**src/rtl/hash_target_filter.sv**
```systemverilog
// Compares the leading 64-bit hash word against a target and queues winning nonces in a FIFO.
// Define HASH_FILTER_BYTESWAP_EN to byte-reverse the word before it is compared and stored.
module hash_target_filter #(
  parameter int DEPTH = 4,
  parameter int CNT_W = 32
) (
  input  logic              clk,
  input  logic              rst_n,
  input  logic              in_valid,
  input  logic [1023:0]     in_hash,
  input  logic [63:0]       in_nonce,
  input  logic [63:0]       target,
  input  logic              clear,
  output logic              out_valid,
  input  logic              out_ready,
  output logic [63:0]       out_nonce,
  output logic [63:0]       out_word,
  output logic [CNT_W-1:0]  checked_cnt,
  output logic [CNT_W-1:0]  hit_cnt,
  output logic [CNT_W-1:0]  drop_cnt,
  output logic              overflow
);

  localparam int PW = (DEPTH > 1) ? $clog2(DEPTH) : 1;
  localparam int CW = PW + 1;

  function automatic logic [63:0] bswap(input logic [63:0] v);
    logic [63:0] r;
    for (int i = 0; i < 8; i++) r[8*i +: 8] = v[56-8*i +: 8];
    return r;
  endfunction

  function automatic logic [CNT_W-1:0] sat_inc(input logic [CNT_W-1:0] c);
    return (&c) ? c : c + CNT_W'(1);
  endfunction

  logic [63:0] w_in;
`ifdef HASH_FILTER_BYTESWAP_EN
  assign w_in = bswap(in_hash[1023:960]);
`else
  assign w_in = in_hash[1023:960];
`endif

  logic        s1_valid_q;
  logic [63:0] s1_word_q, s1_nonce_q, s1_target_q;

  always_ff @(posedge clk or negedge rst_n) begin
    if (!rst_n) begin
      s1_valid_q  <= 1'b0;
      s1_word_q   <= '0;
      s1_nonce_q  <= '0;
      s1_target_q <= '0;
    end else if (clear) begin
      s1_valid_q <= 1'b0;
    end else begin
      s1_valid_q <= in_valid;
      if (in_valid) begin
        s1_word_q   <= w_in;
        s1_nonce_q  <= in_nonce;
        s1_target_q <= target;
      end
    end
  end

  logic [63:0]      mem_nonce_q [DEPTH];
  logic [63:0]      mem_word_q  [DEPTH];
  logic [PW-1:0]    wr_ptr_q, wr_ptr_d, rd_ptr_q, rd_ptr_d;
  logic [CW-1:0]    count_q, count_d;
  logic [CNT_W-1:0] checked_q, checked_d, hit_q, hit_d, drop_q, drop_d;
  logic             overflow_q, overflow_d;
  logic             hit, full, pop, push, drop;

  assign hit       = s1_valid_q && (s1_word_q < s1_target_q);
  assign full      = (count_q == CW'(DEPTH));
  assign out_valid = (count_q != '0);
  assign pop       = out_valid && out_ready && !clear;
  // A full FIFO still accepts a hit when the head leaves in the same cycle.
  assign push      = hit && (!full || pop) && !clear;
  assign drop      = hit && full && !pop && !clear;

  always_comb begin
    wr_ptr_d   = wr_ptr_q;
    rd_ptr_d   = rd_ptr_q;
    count_d    = count_q;
    checked_d  = checked_q;
    hit_d      = hit_q;
    drop_d     = drop_q;
    overflow_d = overflow_q;
    if (clear) begin
      wr_ptr_d   = '0;
      rd_ptr_d   = '0;
      count_d    = '0;
      checked_d  = '0;
      hit_d      = '0;
      drop_d     = '0;
      overflow_d = 1'b0;
    end else begin
      if (s1_valid_q) checked_d = sat_inc(checked_q);
      if (push) begin
        wr_ptr_d = wr_ptr_q + PW'(1);
        hit_d    = sat_inc(hit_q);
      end
      if (pop) rd_ptr_d = rd_ptr_q + PW'(1);
      if (drop) begin
        drop_d     = sat_inc(drop_q);
        overflow_d = 1'b1;
      end
      count_d = count_q + CW'(push) - CW'(pop);
    end
  end

  always_ff @(posedge clk or negedge rst_n) begin
    if (!rst_n) begin
      wr_ptr_q   <= '0;
      rd_ptr_q   <= '0;
      count_q    <= '0;
      checked_q  <= '0;
      hit_q      <= '0;
      drop_q     <= '0;
      overflow_q <= 1'b0;
    end else begin
      wr_ptr_q   <= wr_ptr_d;
      rd_ptr_q   <= rd_ptr_d;
      count_q    <= count_d;
      checked_q  <= checked_d;
      hit_q      <= hit_d;
      drop_q     <= drop_d;
      overflow_q <= overflow_d;
    end
  end

  // Storage needs no reset: the head is masked whenever the FIFO is empty.
  always_ff @(posedge clk) begin
    if (push) begin
      mem_nonce_q[wr_ptr_q] <= s1_nonce_q;
      mem_word_q[wr_ptr_q]  <= s1_word_q;
    end
  end

  assign out_nonce   = out_valid ? mem_nonce_q[rd_ptr_q] : '0;
  assign out_word    = out_valid ? mem_word_q[rd_ptr_q]  : '0;
  assign checked_cnt = checked_q;
  assign hit_cnt     = hit_q;
  assign drop_cnt    = drop_q;
  assign overflow    = overflow_q;

endmodule

```
**config.mk**
```make
export PLATFORM = asap7
export DESIGN_NAME = hash_target_filter
export DESIGN_NICKNAME = d
export VERILOG_FILES = /design/src/rtl/hash_target_filter.sv
export SDC_FILE = /design/constraint.sdc
export NUM_CORES = 1
export LEC_CHECK = 0
export BUFFER_PORTS_ARGS = -buffer_cell BUFx2_ASAP7_75t_R
export CAP_MARGIN = 40
export CORE_AREA = 1.2 1.2 46.6 46.8
export CORNER = TC
export DETAILED_ROUTE_END_ITERATION = 16
export DIE_AREA = 0 0 47.8 48
export PLACE_DENSITY = 0.46
export SYNTH_ARGS = -nofsm -noshare
export SYNTH_HDL_FRONTEND = slang
export SYNTH_SLANG_ARGS = --single-unit
```
**constraint.sdc**
```tcl
# times in ps, capacitances in fF
create_clock -name clk -period 570 [get_ports clk]
set_clock_uncertainty 10 [all_clocks]
set_input_delay 57 -clock clk [delete_from_list [all_inputs] [get_ports clk]]
set_output_delay 57 -clock clk [all_outputs]
set_load 1 [all_outputs]
```
# == After elaboration in Yosys (flattened, before gate mapping) ==
# Memories as Yosys holds them, arrays and structs flattened.
# Cells that the tools add are included.
# Widths: inputs -> output; s select.
# totals
mem_count,2
mem_bits_rw,512
register_bits,297
# classes
addsub,7
eq_ne,4
n_bitwise,1
n_mux,21
reduce_logical,24
order_cmp,1
# memory_table
name,depth,width,read_ports,rd_ports_with_merged_regs,wr,line,rtl
mem_nonce_q,4,64,1,0,1,65,logic [63:0] mem_nonce_q [DEPTH];
mem_word_q,4,64,1,0,1,66,logic [63:0] mem_word_q [DEPTH];
# ops
cell,n
$mux 32,9
$mux 64,2
$add 32x1->32 const B,3
$reduce_and 32->1,3
$lt 64x64->1,1
$logic_and 1x1->1,8
$mux 2,4
$reduce_and 2->1,4
$reduce_bool 2->1,4
$ne 2x2->1 const B,3
$mux 1,5
$add 2x1->2 const B,2
$add 3x1->3,1
$eq 3x3->1 const B,1
$logic_not 1->1,3
$mux 3,1
$reduce_bool 3->1,1
$sub 3x1->3,1
$logic_or 1x1->1,1
$not 1->1,1

# == Depth between registers and ports, before layout ==
# Gate-level depths: netlist of the first run.
# depth
depth_word,9
mapped_depth,15

# == Worst setup path after synthesis of the first run ==
# OpenSTA, ideal clock, no wires.
# synth_timing
path_type,reg-to-reg
startpoint,register s1_word_q[23]
endpoint,register count_q[2]
stages_incl_launch_ff,16
setup_time_ps,18.8
t_arrival_ps,467.4
setup_slack_ps,73.9
synth_period_minus_slack_ps,496.1
path_cell_list,DFFASRHQNx1 BUFx2 XNOR2x2 AND4x1 AND4x1 AND4x1 AO21x1 OA31x2 BUFx3 OR4x1 NAND2x1 AND2x2 FAx1 XNOR2x2 XNOR2x2 AND2x2
# synth_between
elab_chain_cells,7
# synth_rtl
element,line,rtl
from (decl),45,"logic [63:0] s1_word_q, s1_nonce_q, s1_target_q;"
from (signal assigned),58,s1_word_q <= w_in;
$lt 64x64->1,73,assign hit = s1_valid_q && (s1_word_q < s1_target_q);
$logic_and 1x1->1,73,
$logic_and 1x1->1 (2 in a row),78,assign push = hit && (!full || pop) && !clear;
$add 3x1->3,108,count_d = count_q + CW'(push) - CW'(pop);
$sub 3x1->3,108,
$mux 3,89,if (clear) begin
net count_d[2],68,"logic [CW-1:0] count_q, count_d;"
to (signal assigned),124,count_q <= count_d;
to (decl),68,
# The timed path passes the listed nets, and every way through them passes these cells.
# A chain may end at the register's enable or synchronous reset.

# == Final worst setup path of the first run ==
# layout_timing
startpoint,register rd_ptr_q[0]
endpoint,output port out_nonce[26]
# layout_between
elab_chain_cells,2
# layout_rtl
element,line,rtl
from (decl),67,"logic [PW-1:0] wr_ptr_q, wr_ptr_d, rd_ptr_q, rd_ptr_d;"
from (signal assigned),123,rd_ptr_q <= rd_ptr_d;
$mem_v2 4x64,n/a,
$mux 64,140,assign out_nonce = out_valid ? mem_nonce_q[rd_ptr_q] : '0;
to (decl),16,"output logic [63:0] out_nonce,"
# Every way passes these cells.

==> flow_summary_export.csv, run 1 <==
group,metric,value,unit
clock_tree,post_cts_setup_buffer_count,0,
die,die_area,2294,µm²
clock_tree,tritoncts,"done",
synth,synthesis.yosys.warnings,1,
pwr,max-vdd-ir-drop,5.062,mV
synth,post_synth_and_or_nand_nor_area_fraction,20.51,%
critical_path,worst_path_fanout_max,84,
placement,io_buffers,422,
final_layout,flow.area_growth_from_synthesis,19.98,%
final_layout,layout.filler_cells,9848,
synth,synth_top_cells_by_count,"NAND2x1 (677), OA21x2 (522), DFFHQNx1 (512)",
synth,synth-compound-area-share,24.22,%
final_layout,diodes,0,
synth,yosys.cell_types.count,45,
die,io_pins,1383,
clock_tree,clock_tree.buffer_depth,3,
synth,post_synth_xor_area_fraction,1.498,%
global_routing,globalRouteTotalUtil,8.385,%
status,violations_in_the_final_reports,"max-slew violations",
global_routing,grt_most_used_layer,"M2",
sta,rsz_0062_raised_after_global_routing,"no",
route,vias,42110,
synth,post-synth-top-area-fraction,26.31,%
critical_path,cp_slowest_cell,"OA211x2",
critical_path,setup.worst_path.end_class,"primary output",
clock_tree,cts_buffers,48,
die,die_h,48,µm
route,drt-vias-per-instance,7.271,
status,status,"complete, but fails checks",
global_routing,grt_start_max_net_pins,130,
global_routing,globalRoutem2Util,20.62,%
pwr,power_density,9259,nW/µm²
global_routing,global_route.overflow_total,0,
die,initial_utilization,27.61,%
sta,fin_crit,552.6,ps
sta,timing_hold_violations_final,0,
sta,timing.setup.tns,0,ps
clock_tree,worst_setup_hold_path_clk_slew,17,ps
route,routed_wl,16460,µm
synth,asyncSetResetFlopFracSynth,36.71,%
synth,synth-adder-area-share,0.1516,%
synth,post_synth_instance_area,567.4,µm²
final_layout,post_route_cells_drive_above_1_share,41.41,%
synth,synth_cells,4223,
clock_tree,clkSinkCount,809,
die,core-area,2055,µm²
route,remaining_antenna_violation_count,0,
placement,routabilityCongestion,0.5638,
sta,final_max_slew_viol_count,11,
clock_tree,clockRootBuffer,"BUFx16f",
job,cap_viol_max_count,0,
die,rows,168,
synth,yosysMostFrequentCell,"NAND2x1",
route,drt_iter0_markers,907,
die,die_w,47.80,µm
clock_tree,clkLatencyLatePin,99,ps
sta,final-setup-viol-count,0,
synth,synth-seq-area-share,46.15,%
critical_path,criticalPathCategory,"flip-flop to primary output",
route,detail_route.drc_violations,0,
sta,worst_slew_margin_rel,-0.9058,%
critical_path,critPathMaxStageDelay,78,ps
route,wire_length_per_cell_after_detailed_routing,2.842,µm
worst_hold_path,worst_hold_check_path_type,"input pin to flip-flop",
synth,netlist.top_cell.by_area,"DFFHQNx1",
global_routing,grt_first_pass_wirelength,23570,µm
global_routing,m3_usage,16.46,%
placement,placedCellCount,5194,
synth,main_combinational_cell_family_by_area_after_synthesis,"compound AO/OA/AOI/OAI gates",
critical_path,cp_data_arrival_time,486,ps
clock_tree,cts.htree.levels,2,
critical_path,worst_setup_path_start_kind,"flip-flop",
route,drtPass1Iterations,4,
global_routing,first_global_vias,36820,
sta,max_clock_freq,1810,MHz
global_routing,gr-usage-m4,2.596,%
final_layout,final_net_count,6489,
synth,postSynthRegisterBits,809,
synth,synth.top_cells.by_area,"DFFHQNx1 (26%), DFFASRHQNx1 (20%), NAND2x1 (10%)",
critical_path,wp_data_required,503,ps
final_layout,layout.cells.non_filler,5792,
synth,dominantRegCellSynth,"DFFHQNx1",
sta,worstMarginPinSlew,322.9,ps
final_layout,layout.core_utilization,33.13,%
placement,hpwlAfterDp,11490,µm
sta,layout_worst_path_cycle_share,96.95,%
critical_path,path_cells,"BUFx10 > BUFx6f > OA211x2 > OA21x2 > BUFx2",
pwr,total_leakage_power,592.2,nW
synth,syn-mean-instance-area,0.1344,µm²
-- critical path: cells and delay by family (launching register included) --
family	cells	cell delay [ps]
buf+inv	3	110
flops	1	75
compound gates	2	106
-- report_power, final --
part / internal, W / total, W / switching (W) / leakage [nW]
sequential: 0.00215 / 0.00242 / 0.000273 / 163
combinational: 0.00121 / 0.00226 / 0.00105 / 388
clock: 0.000963 / 0.00162 / 0.000654 / 41.0
-- worst paths after layout --
| path | from | end | slack [ps] | cells past startpoint |
|---|---|---|---|---|
| setup reg to reg | s1_word_q[41] | count_q[2] | 21 | 13 |
| min in group asynchronous | rst_n | drop_cnt[4] | 23 | 5 |
| setup / recovery | rd_ptr_q[0] | out_nonce[26] | 17 | 5 |
| hold reg to reg | mem_nonce_q[2][43] | mem_nonce_q[2][43] | 44 | 1 |
| hold / removal | in_hash[1007] | s1_word_q[47] | 16 | 5 |
| max in group asynchronous | rst_n | s1_word_q[6] | 434 | 5 |
-- cells in the final DEF, fill, tap and decap left out, types with 11 or more instances in the layout --
cell / count
AO21x1: 226
TIEHIx1: 297
DFFASRHQNx1: 297
AOI21x1: 149
BUFx24: 47
INVx1: 470
AO221x1: 20
XNOR2x2: 43
AOI22x1: 15
OR5x1: 11
OR2x2: 34
NAND2x1: 677
OAI21x1: 30
OR3x1: 58
AND2x2: 171
BUFx6f: 39
DFFHQNx1: 512
AND3x1: 148
BUFx2: 937
BUFx3: 74
AND4x1: 23
AO22x1: 19
OA211x2: 277
OA21x2: 522
BUFx10: 16
NOR2x1: 144
OR4x1: 33
-- through the flow --
step / area (µm²) / hold slack [ps] / power (W) / setup WS (ps)
CTS: 680.8 / 0.04539 / 0.006354 / 20.15
global placement: 617.0 / 44.41 / 0.004676 / 25.35
global route: 680.8 / 6.475 / 0.006526 / 6.833
floorplan: 580.4 / 25.84 / 0.004054 / 73.88
finish: 680.8 / 15.92 / 0.006303 / 17.37
detailed placement: 617.0 / 44.93 / 0.004678 / 23.56
-- layer usage --
metal | up-vias | wire [µm]
M3 | 1929 | 7686
M2 | 23980 | 6940
M6 | 0 | 0
M1 | 15910 | -
M7 | - | 0
M4 | 293 | 1453
M5 | 0 | 383
-- repair_timing --
item	4_1_cts	5_1_grt
endpoints found under the hold margin	277	0
setup endpoints to repair	0	0
hold buffers	508	0
-- flip-flops by register name, indices dropped and copies added, names as in the netlist, 2 cells and up --
signal       count
s1_word_q       64
hit_cnt         32
s1_target_q     64
mem_word_q     256
count_q          3
checked_cnt     32
mem_nonce_q    256
s1_nonce_q      64
rd_ptr_q         2
drop_cnt        32
wr_ptr_q         2
-- logic make-up (layout without fill, tap and decap cells) --
logic type	count (synthesis)	in the layout
AO/OA/AOI/OAI	1278	1278
other	1	297
XOR/XNOR	53	53
AND/OR/NAND/NOR	1312	1312
buffers and inverters	764	1616
adder cells (fa/ha/maj)	6	6
flip-flops	809	809
-- area by class of cell --
cell class                      instances  area (µm²)  area share (%)
Tie cell                              297       12.99           1.908
Clock buffer                           74       24.39           3.583
Inverter                              471       20.72           3.043
Sequential cell                       809       261.9           38.47
Timing Repair Buffer                 1055       83.08           12.20
Clock inverter                         16       2.274          0.3341
Multi-Input combinational cell       2649       263.2           38.66
Tap cell                              421       12.28           1.803
(Power assumes the default switching activity.)
==> inputs of run 2 (changes only) <==
--- a/config.mk
+++ b/config.mk
@@ -7,10 +7,10 @@
 export LEC_CHECK = 0
 export BUFFER_PORTS_ARGS = -buffer_cell BUFx2_ASAP7_75t_R
 export CAP_MARGIN = 40
-export CORE_AREA = 1.2 1.2 46.6 46.8
+export CORE_AREA = 1.2 1.2 46.1 46.3
 export CORNER = TC
 export DETAILED_ROUTE_END_ITERATION = 16
-export DIE_AREA = 0 0 47.8 48
+export DIE_AREA = 0 0 47.3 47.5
 export PLACE_DENSITY = 0.46
 export SYNTH_ARGS = -nofsm -noshare
 export SYNTH_HDL_FRONTEND = slang
==> run 2 against run 1 <==
Effect of this change:
- the flow now finishes without violations
- fmax is 0.60% higher
- combinational power is essentially flat
- die area shrank 2.1%
- flip-flop and latch count stayed put
- via count is 1.0% higher
- first-iteration DRC count shrank 12%
- utilization rose by 1.0 points
- register-to-register slack hardly changed
- routed wire length is 0.30% higher
==> flow_summary_export.csv, run 2 (same netlist as run 1, synthesis figures left out) <==
group,metric,value,unit
clock_tree,cts.htree.levels,2,
critical_path,setup.worst_path.end_class,"flip-flop",
route,wl_m3,7647,µm
placement,routabilityCongestion,0.5674,
worst_hold_path,min_from,"in_nonce[24]",
clock_tree,clkSinkCount,809,
worst_hold_path,worst_hold_check_path_type,"input pin to flip-flop",
final_layout,diodes,0,
route,wire_length_per_cell_after_detailed_routing,2.834,µm
clock_tree,clock_tree.buffer_depth,3,
critical_path,wp_data_required,638,ps
route,detail_route.drc_violations,0,
sta,rsz_0062_raised_after_global_routing,"no",
global_routing,grt_first_pass_wirelength,23720,µm
clock_tree,worst_setup_hold_path_clk_slew,16,ps
critical_path,cp_data_arrival_time,617,ps
pwr,power_density,9333,nW/µm²
pwr,total_leakage_power,599.5,nW
die,core-area,2009,µm²
sta,worstMarginPinSlew,280.0,ps
die,initial_utilization,28.25,%
critical_path,criticalPathCategory,"flip-flop to flip-flop",
sta,max_clock_freq,1820,MHz
job,cap_viol_max_count,0,
final_layout,layout.filler_cells,9742,
status,status,"completed",
route,vias,42530,
route,routed_wl,16510,µm
final_layout,layout_top_registers,"mem_nonce_q x256, mem_word_q x256",
final_layout,flow.area_growth_from_synthesis,20.83,%
route,drt-vias-per-instance,7.300,
critical_path,worst_path_fanout_max,42,
sta,layout_worst_path_cycle_share,96.37,%
critical_path,reg2reg_from,"s1_word_q[29]",
sta,timing.setup.tns,0,ps
global_routing,first_global_vias,37050,
sta,final-setup-viol-count,0,
pwr,max-vdd-ir-drop,3.887,mV
placement,hpwlAfterDp,11610,µm
global_routing,globalRouteTotalUtil,8.632,%
die,die_area,2247,µm²
route,drt_iter0_markers,800,
clock_tree,clockRootBuffer,"BUFx16f",
clock_tree,clkLatencyLatePin,100,ps
global_routing,global_route.overflow_total,0,
sta,worst_slew_margin_rel,12.50,%
final_layout,post_route_cells_drive_above_1_share,41.85,%
critical_path,worst_setup_path_start_kind,"flip-flop",
global_routing,grt_start_max_net_pins,130,
sta,final_max_slew_viol_count,0,
die,rows,166,
die,die_h,47.50,µm
die,io_pins,1383,
route,detail_route.wirelength.m2,7058,µm
die,die_w,47.30,µm
clock_tree,post_cts_setup_buffer_count,0,
route,remaining_antenna_violation_count,0,
route,wl_m4,1409,µm
final_layout,postLayoutCellArea,685.6,µm²
placement,io_buffers,422,
clock_tree,cts_buffers,49,
final_layout,layout.cells.most_common,"BUFx2",
critical_path,startpoint,"s1_word_q[29]",
clock_tree,tritoncts,"done",
final_layout,final_net_count,6527,
sta,fin_crit,549.3,ps
final_layout,mostFrequentLayoutCells,"BUFx2 (972), NAND2x1 (677), OA21x2 (522)",
route,drtPass1Iterations,4,
placement,dpl_cell_area,617.6,µm²
sta,timing_hold_violations_final,0,
==> run 2: changes by cell type in the layout (fill, tap and decap cells not counted), moves of 2 or more <==
cell,change
BUFx4,+2
BUFx6f,+3
BUFx16f,+3
BUFx10,-6
BUFx3,+5
BUFx24,+4
BUFx2,+35
INVx3,-7
==> run 2: stage by stage <==
step           total power, W  setup slack [ps]  std cells  utilization [%]  hold WS, ps
6_report             0.006399             20.67       5826            34.13        18.69
4_1_cts              0.006444             25.71       5825            34.11       0.1132
3_3_place_gp         0.004687             26.17       5190            30.67        44.42
5_1_grt              0.006622            0.4720       5826            34.13        8.497
3_5_place_dp         0.004700             27.12       5194            30.74        44.91
2_1_floorplan        0.004054             73.88       4519                -        25.84
==> run 2: worst paths after layout <==
check / to / slack [ps] / depth (start not counted)
setup / recovery: mem_word_q[3][18] / 21 / 11
setup reg to reg: mem_word_q[3][18] / 21 / 11
hold / removal: s1_nonce_q[24] / 19 / 5
hold reg to reg: mem_word_q[2][26] / 44 / 1
max in group asynchronous: s1_word_q[37] / 440 / 5
min in group asynchronous: drop_cnt[29] / 27 / 5
==> run 2: what timing repair did <==
action	4_1_cts	5_1_grt
endpoints found under the setup margin	0	0
hold buffers	539	0
hold endpoints to repair	277	0
==> run 2: power by group <==
| part | switching [W] | internal, W |
|---|---|---|
| registers | 0.000272 | 0.00215 |
| logic | 0.00107 | 0.00122 |
| clock network | 0.000662 | 0.00102 |
==> run 2: worst max-delay path, cell delays in order (launching register included) <==
cell         delay, ps
DFFASRHQNx1         79
XNOR2x2             37
AND4x1              42
AND4x1              55
AND4x1              50
AOI21x1             15
AO31x2              35
AND5x1              49
BUFx6f              29
BUFx10              30
NAND2x1             26
OA21x2              25
==> run 2: final cells by class <==
type                    count  area (µm²)  area share (%)
tie cells                 297       12.99           1.895
multi-input cells        2649       263.2           38.38
clock buffers              82       26.03           3.796
repair buffers           1092       86.39           12.60
clock inverters            10       2.333          0.3402
inverters                 471       20.72           3.022
flip-flops and latches    809       261.9           38.20
well taps                 416       12.13           1.769
==> run 2: routing by layer <==
layer | track usage [%] | share of wire [%]
M2 | 21.50 | 43
M3 | 16.87 | 46
M4 | 2.528 | 8.5
M5 | 1.220 | 2.4
M6 | 0 | 0.012
M7 | 0 | 0
==> inputs of run 3 (changes only) <==
--- a/config.mk
+++ b/config.mk
@@ -11,6 +11,7 @@
 export CORNER = TC
 export DETAILED_ROUTE_END_ITERATION = 16
 export DIE_AREA = 0 0 47.3 47.5
+export MAX_ROUTING_LAYER = M5
 export PLACE_DENSITY = 0.46
 export SYNTH_ARGS = -nofsm -noshare
 export SYNTH_HDL_FRONTEND = slang
==> run 3 against run 2 <==
Effect of this change:
- first-iteration DRC count fell by 3.3%
- global-route usage rose by 2.6 points
- power fell by 1.0%
- register-to-register slack improved by 6 ps
- fmax rose by 1.0%
- routed wire length rose by 0.12%
- largest cell class unchanged
==> flow_summary_export.csv, run 3 (same netlist as run 1, synthesis figures left out) <==
group,metric,value,unit
status,status,"completed",
pwr,total_leakage_power,590.3,nW
critical_path,endpoint_of_the_lowest_slack_register_to_register_path,"count_q[2]",
pwr,psw,0.002016,W
clock_tree,cts.htree.levels,2,
global_routing,first_global_vias,37030,
route,remaining_antenna_violation_count,0,
route,drt_iter0_markers,774,
die,core-area,2009,µm²
placement,placedCellCount,5186,
die,rows,166,
pwr,p_seq_share,38.2,%
worst_hold_path,min_from,"target[10]",
critical_path,criticalPathCategory,"flip-flop to flip-flop",
global_routing,globalRouteTotalUtil,11.18,%
clock_tree,tritoncts,"done",
global_routing,grt_most_used_layer,"M2",
route,drtPass1Iterations,4,
clock_tree,clkLatencyLatePin,102,ps
sta,timing.setup.tns,0,ps
die,die_w,47.30,µm
clock_tree,clock_tree.buffer_depth,3,
global_routing,gr-usage-m4,2.384,%
die,die_area,2247,µm²
worst_hold_path,worst_hold_check_path_type,"input pin to flip-flop",
critical_path,setup.worst_path.end_class,"flip-flop",
route,detail_route.wirelength.m2,7129,µm
die,die_h,47.50,µm
sta,max_clock_freq,1839,MHz
clock_tree,clockRootBuffer,"BUFx16f",
sta,final_max_slew_viol_count,0,
die,initial_utilization,28.25,%
sta,worst_slew_margin_rel,3.460,%
clock_tree,post_cts_setup_buffer_count,0,
global_routing,globalRoutem2Util,21.25,%
pwr,max-vdd-ir-drop,3.396,mV
sta,fin_crit,543.8,ps
job,cap_viol_max_count,0,
sta,timing_hold_violations_final,0,
route,routed_wl,16530,µm
pwr,combPwrFrac,35.9,%
pwr,power.internal,0.004316,W
global_routing,global_route.overflow_total,0,
critical_path,worstSetupEndpoint,"count_q[2]",
clock_tree,cts_buffers,49,
critical_path,startpoint,"s1_word_q[31]",
final_layout,diodes,0,
final_layout,final_net_count,6488,
pwr,total_power,0.006333,W
global_routing,grt_first_pass_wirelength,23550,µm
final_layout,layout.filler_cells,9643,
final_layout,layout.cells.non_filler,5787,
global_routing,grt_start_max_net_pins,130,
sta,worstMarginPinSlew,308.9,ps
final_layout,mostFrequentLayoutCells,"BUFx2 (932), NAND2x1 (677), OA21x2 (522)",
die,io_pins,1383,
final_layout,layout.cells.most_common,"BUFx2",
final_layout,flow.area_growth_from_synthesis,19.95,%
critical_path,reg2reg_from,"s1_word_q[31]",
pwr,p_clk_share,25.9,%
route,vias,41950,
route,wire_length_per_cell_after_detailed_routing,2.857,µm
critical_path,r2r_slack,26,ps
placement,io_buffers,422,
pwr,power_density,9304,nW/µm²
final_layout,layout.core_utilization,33.88,%
clock_tree,worst_setup_hold_path_clk_slew,16,ps
route,wl_m4,1315,µm
critical_path,wp_data_required,635,ps
clock_tree,post_cts_hold_buffer_count,509,
sta,final-setup-viol-count,0,
sta,rsz_0062_raised_after_global_routing,"no",
route,detail_route.drc_violations,0,
route,wl_m3,7606,µm
placement,hpwlAfterDp,11480,µm
clock_tree,clkSinkCount,809,
global_routing,m3_usage,16.82,%
critical_path,worst_setup_path_start_kind,"flip-flop",
route,drt-vias-per-instance,7.249,
sta,layout_worst_path_cycle_share,95.40,%
critical_path,cp_data_arrival_time,609,ps
final_layout,layout_top_registers,"mem_nonce_q x256, mem_word_q x256",
critical_path,worst_reg2reg_path_length_in_cells,13,
critical_path,worst_path_fanout_max,5,
final_layout,post_route_cells_drive_above_1_share,41.43,%
placement,routabilityCongestion,0.6264,
pwr,sw_frac_of_total,31.84,%
## run 3: changes by cell type in the layout (fill, tap and decap cells not counted), sizes merged
cell	previous run	this run
BUF	1174	1119
INV	477	492
CKINVDC	4	5
## run 3: final cells by class
class	instances	area, µm²	area share (%)
Inverter	471	20.72	3.044
Timing Repair Buffer	1053	82.19	12.08
Tie cell	297	12.99	1.909
Sequential cell	809	261.9	38.48
Tap cell	416	12.13	1.782
Clock buffer	66	23.66	3.477
Multi-Input combinational cell	2649	263.2	38.66
Clock inverter	26	3.893	0.5720
## run 3: metal layers
metal	vias to the layer above	part of all wire, %
M1	15910	-
M2	23850	43
M3	1862	46
M4	337	8.0
M5	0	2.9
M6	0	0
M7	-	0
## run 3: power by group through the flow
stage	clock network, W	registers, W	logic [W]
final	0.00164	0.00242	0.00227
after global routing	0.00171	0.00244	0.00240
after CTS	0.00166	0.00243	0.00229
after detailed placement	0	0.00247	0.00221
after global placement	0	0.00247	0.00221
after floorplan	0	0.00244	0.00161
## run 3: how the worst min path moves through the flow
stage,end,slack (ps),cells after the start
floorplan,checked_cnt[0],26,0
global placement,mem_nonce_q[2][62],44,1
detailed placement,mem_nonce_q[0][8],45,1
CTS,s1_nonce_q[55],0.03,4
global route,s1_word_q[46],7,5
finish,s1_target_q[10],17,5
## run 3: per-stage QoR
| step | hold WS [ps] | instance area [µm²] | setup WS, ps |
|---|---|---|---|
| after floorplan | 25.84 | 580.4 | 73.88 |
| after global placement | 44.39 | 615.9 | 35.59 |
| after detailed placement | 44.90 | 615.9 | 33.45 |
| after CTS | 0.03220 | 680.6 | 26.99 |
| after global routing | 7.060 | 680.6 | 17.69 |
| final | 16.93 | 680.6 | 26.21 |
## run 3: worst max-delay path: stages, from the launching register on
cell and delay [ps]:
DFFASRHQNx1 77, XNOR2x2 39, AND4x1 46, AND4x1 55, AND4x1 47, AO21x1 26
OA31x2 38, OR4x1 28, NAND2x1 12, AND2x2 22, FAx1 23, XNOR2x2 42
XNOR2x2 28, AND2x2 20
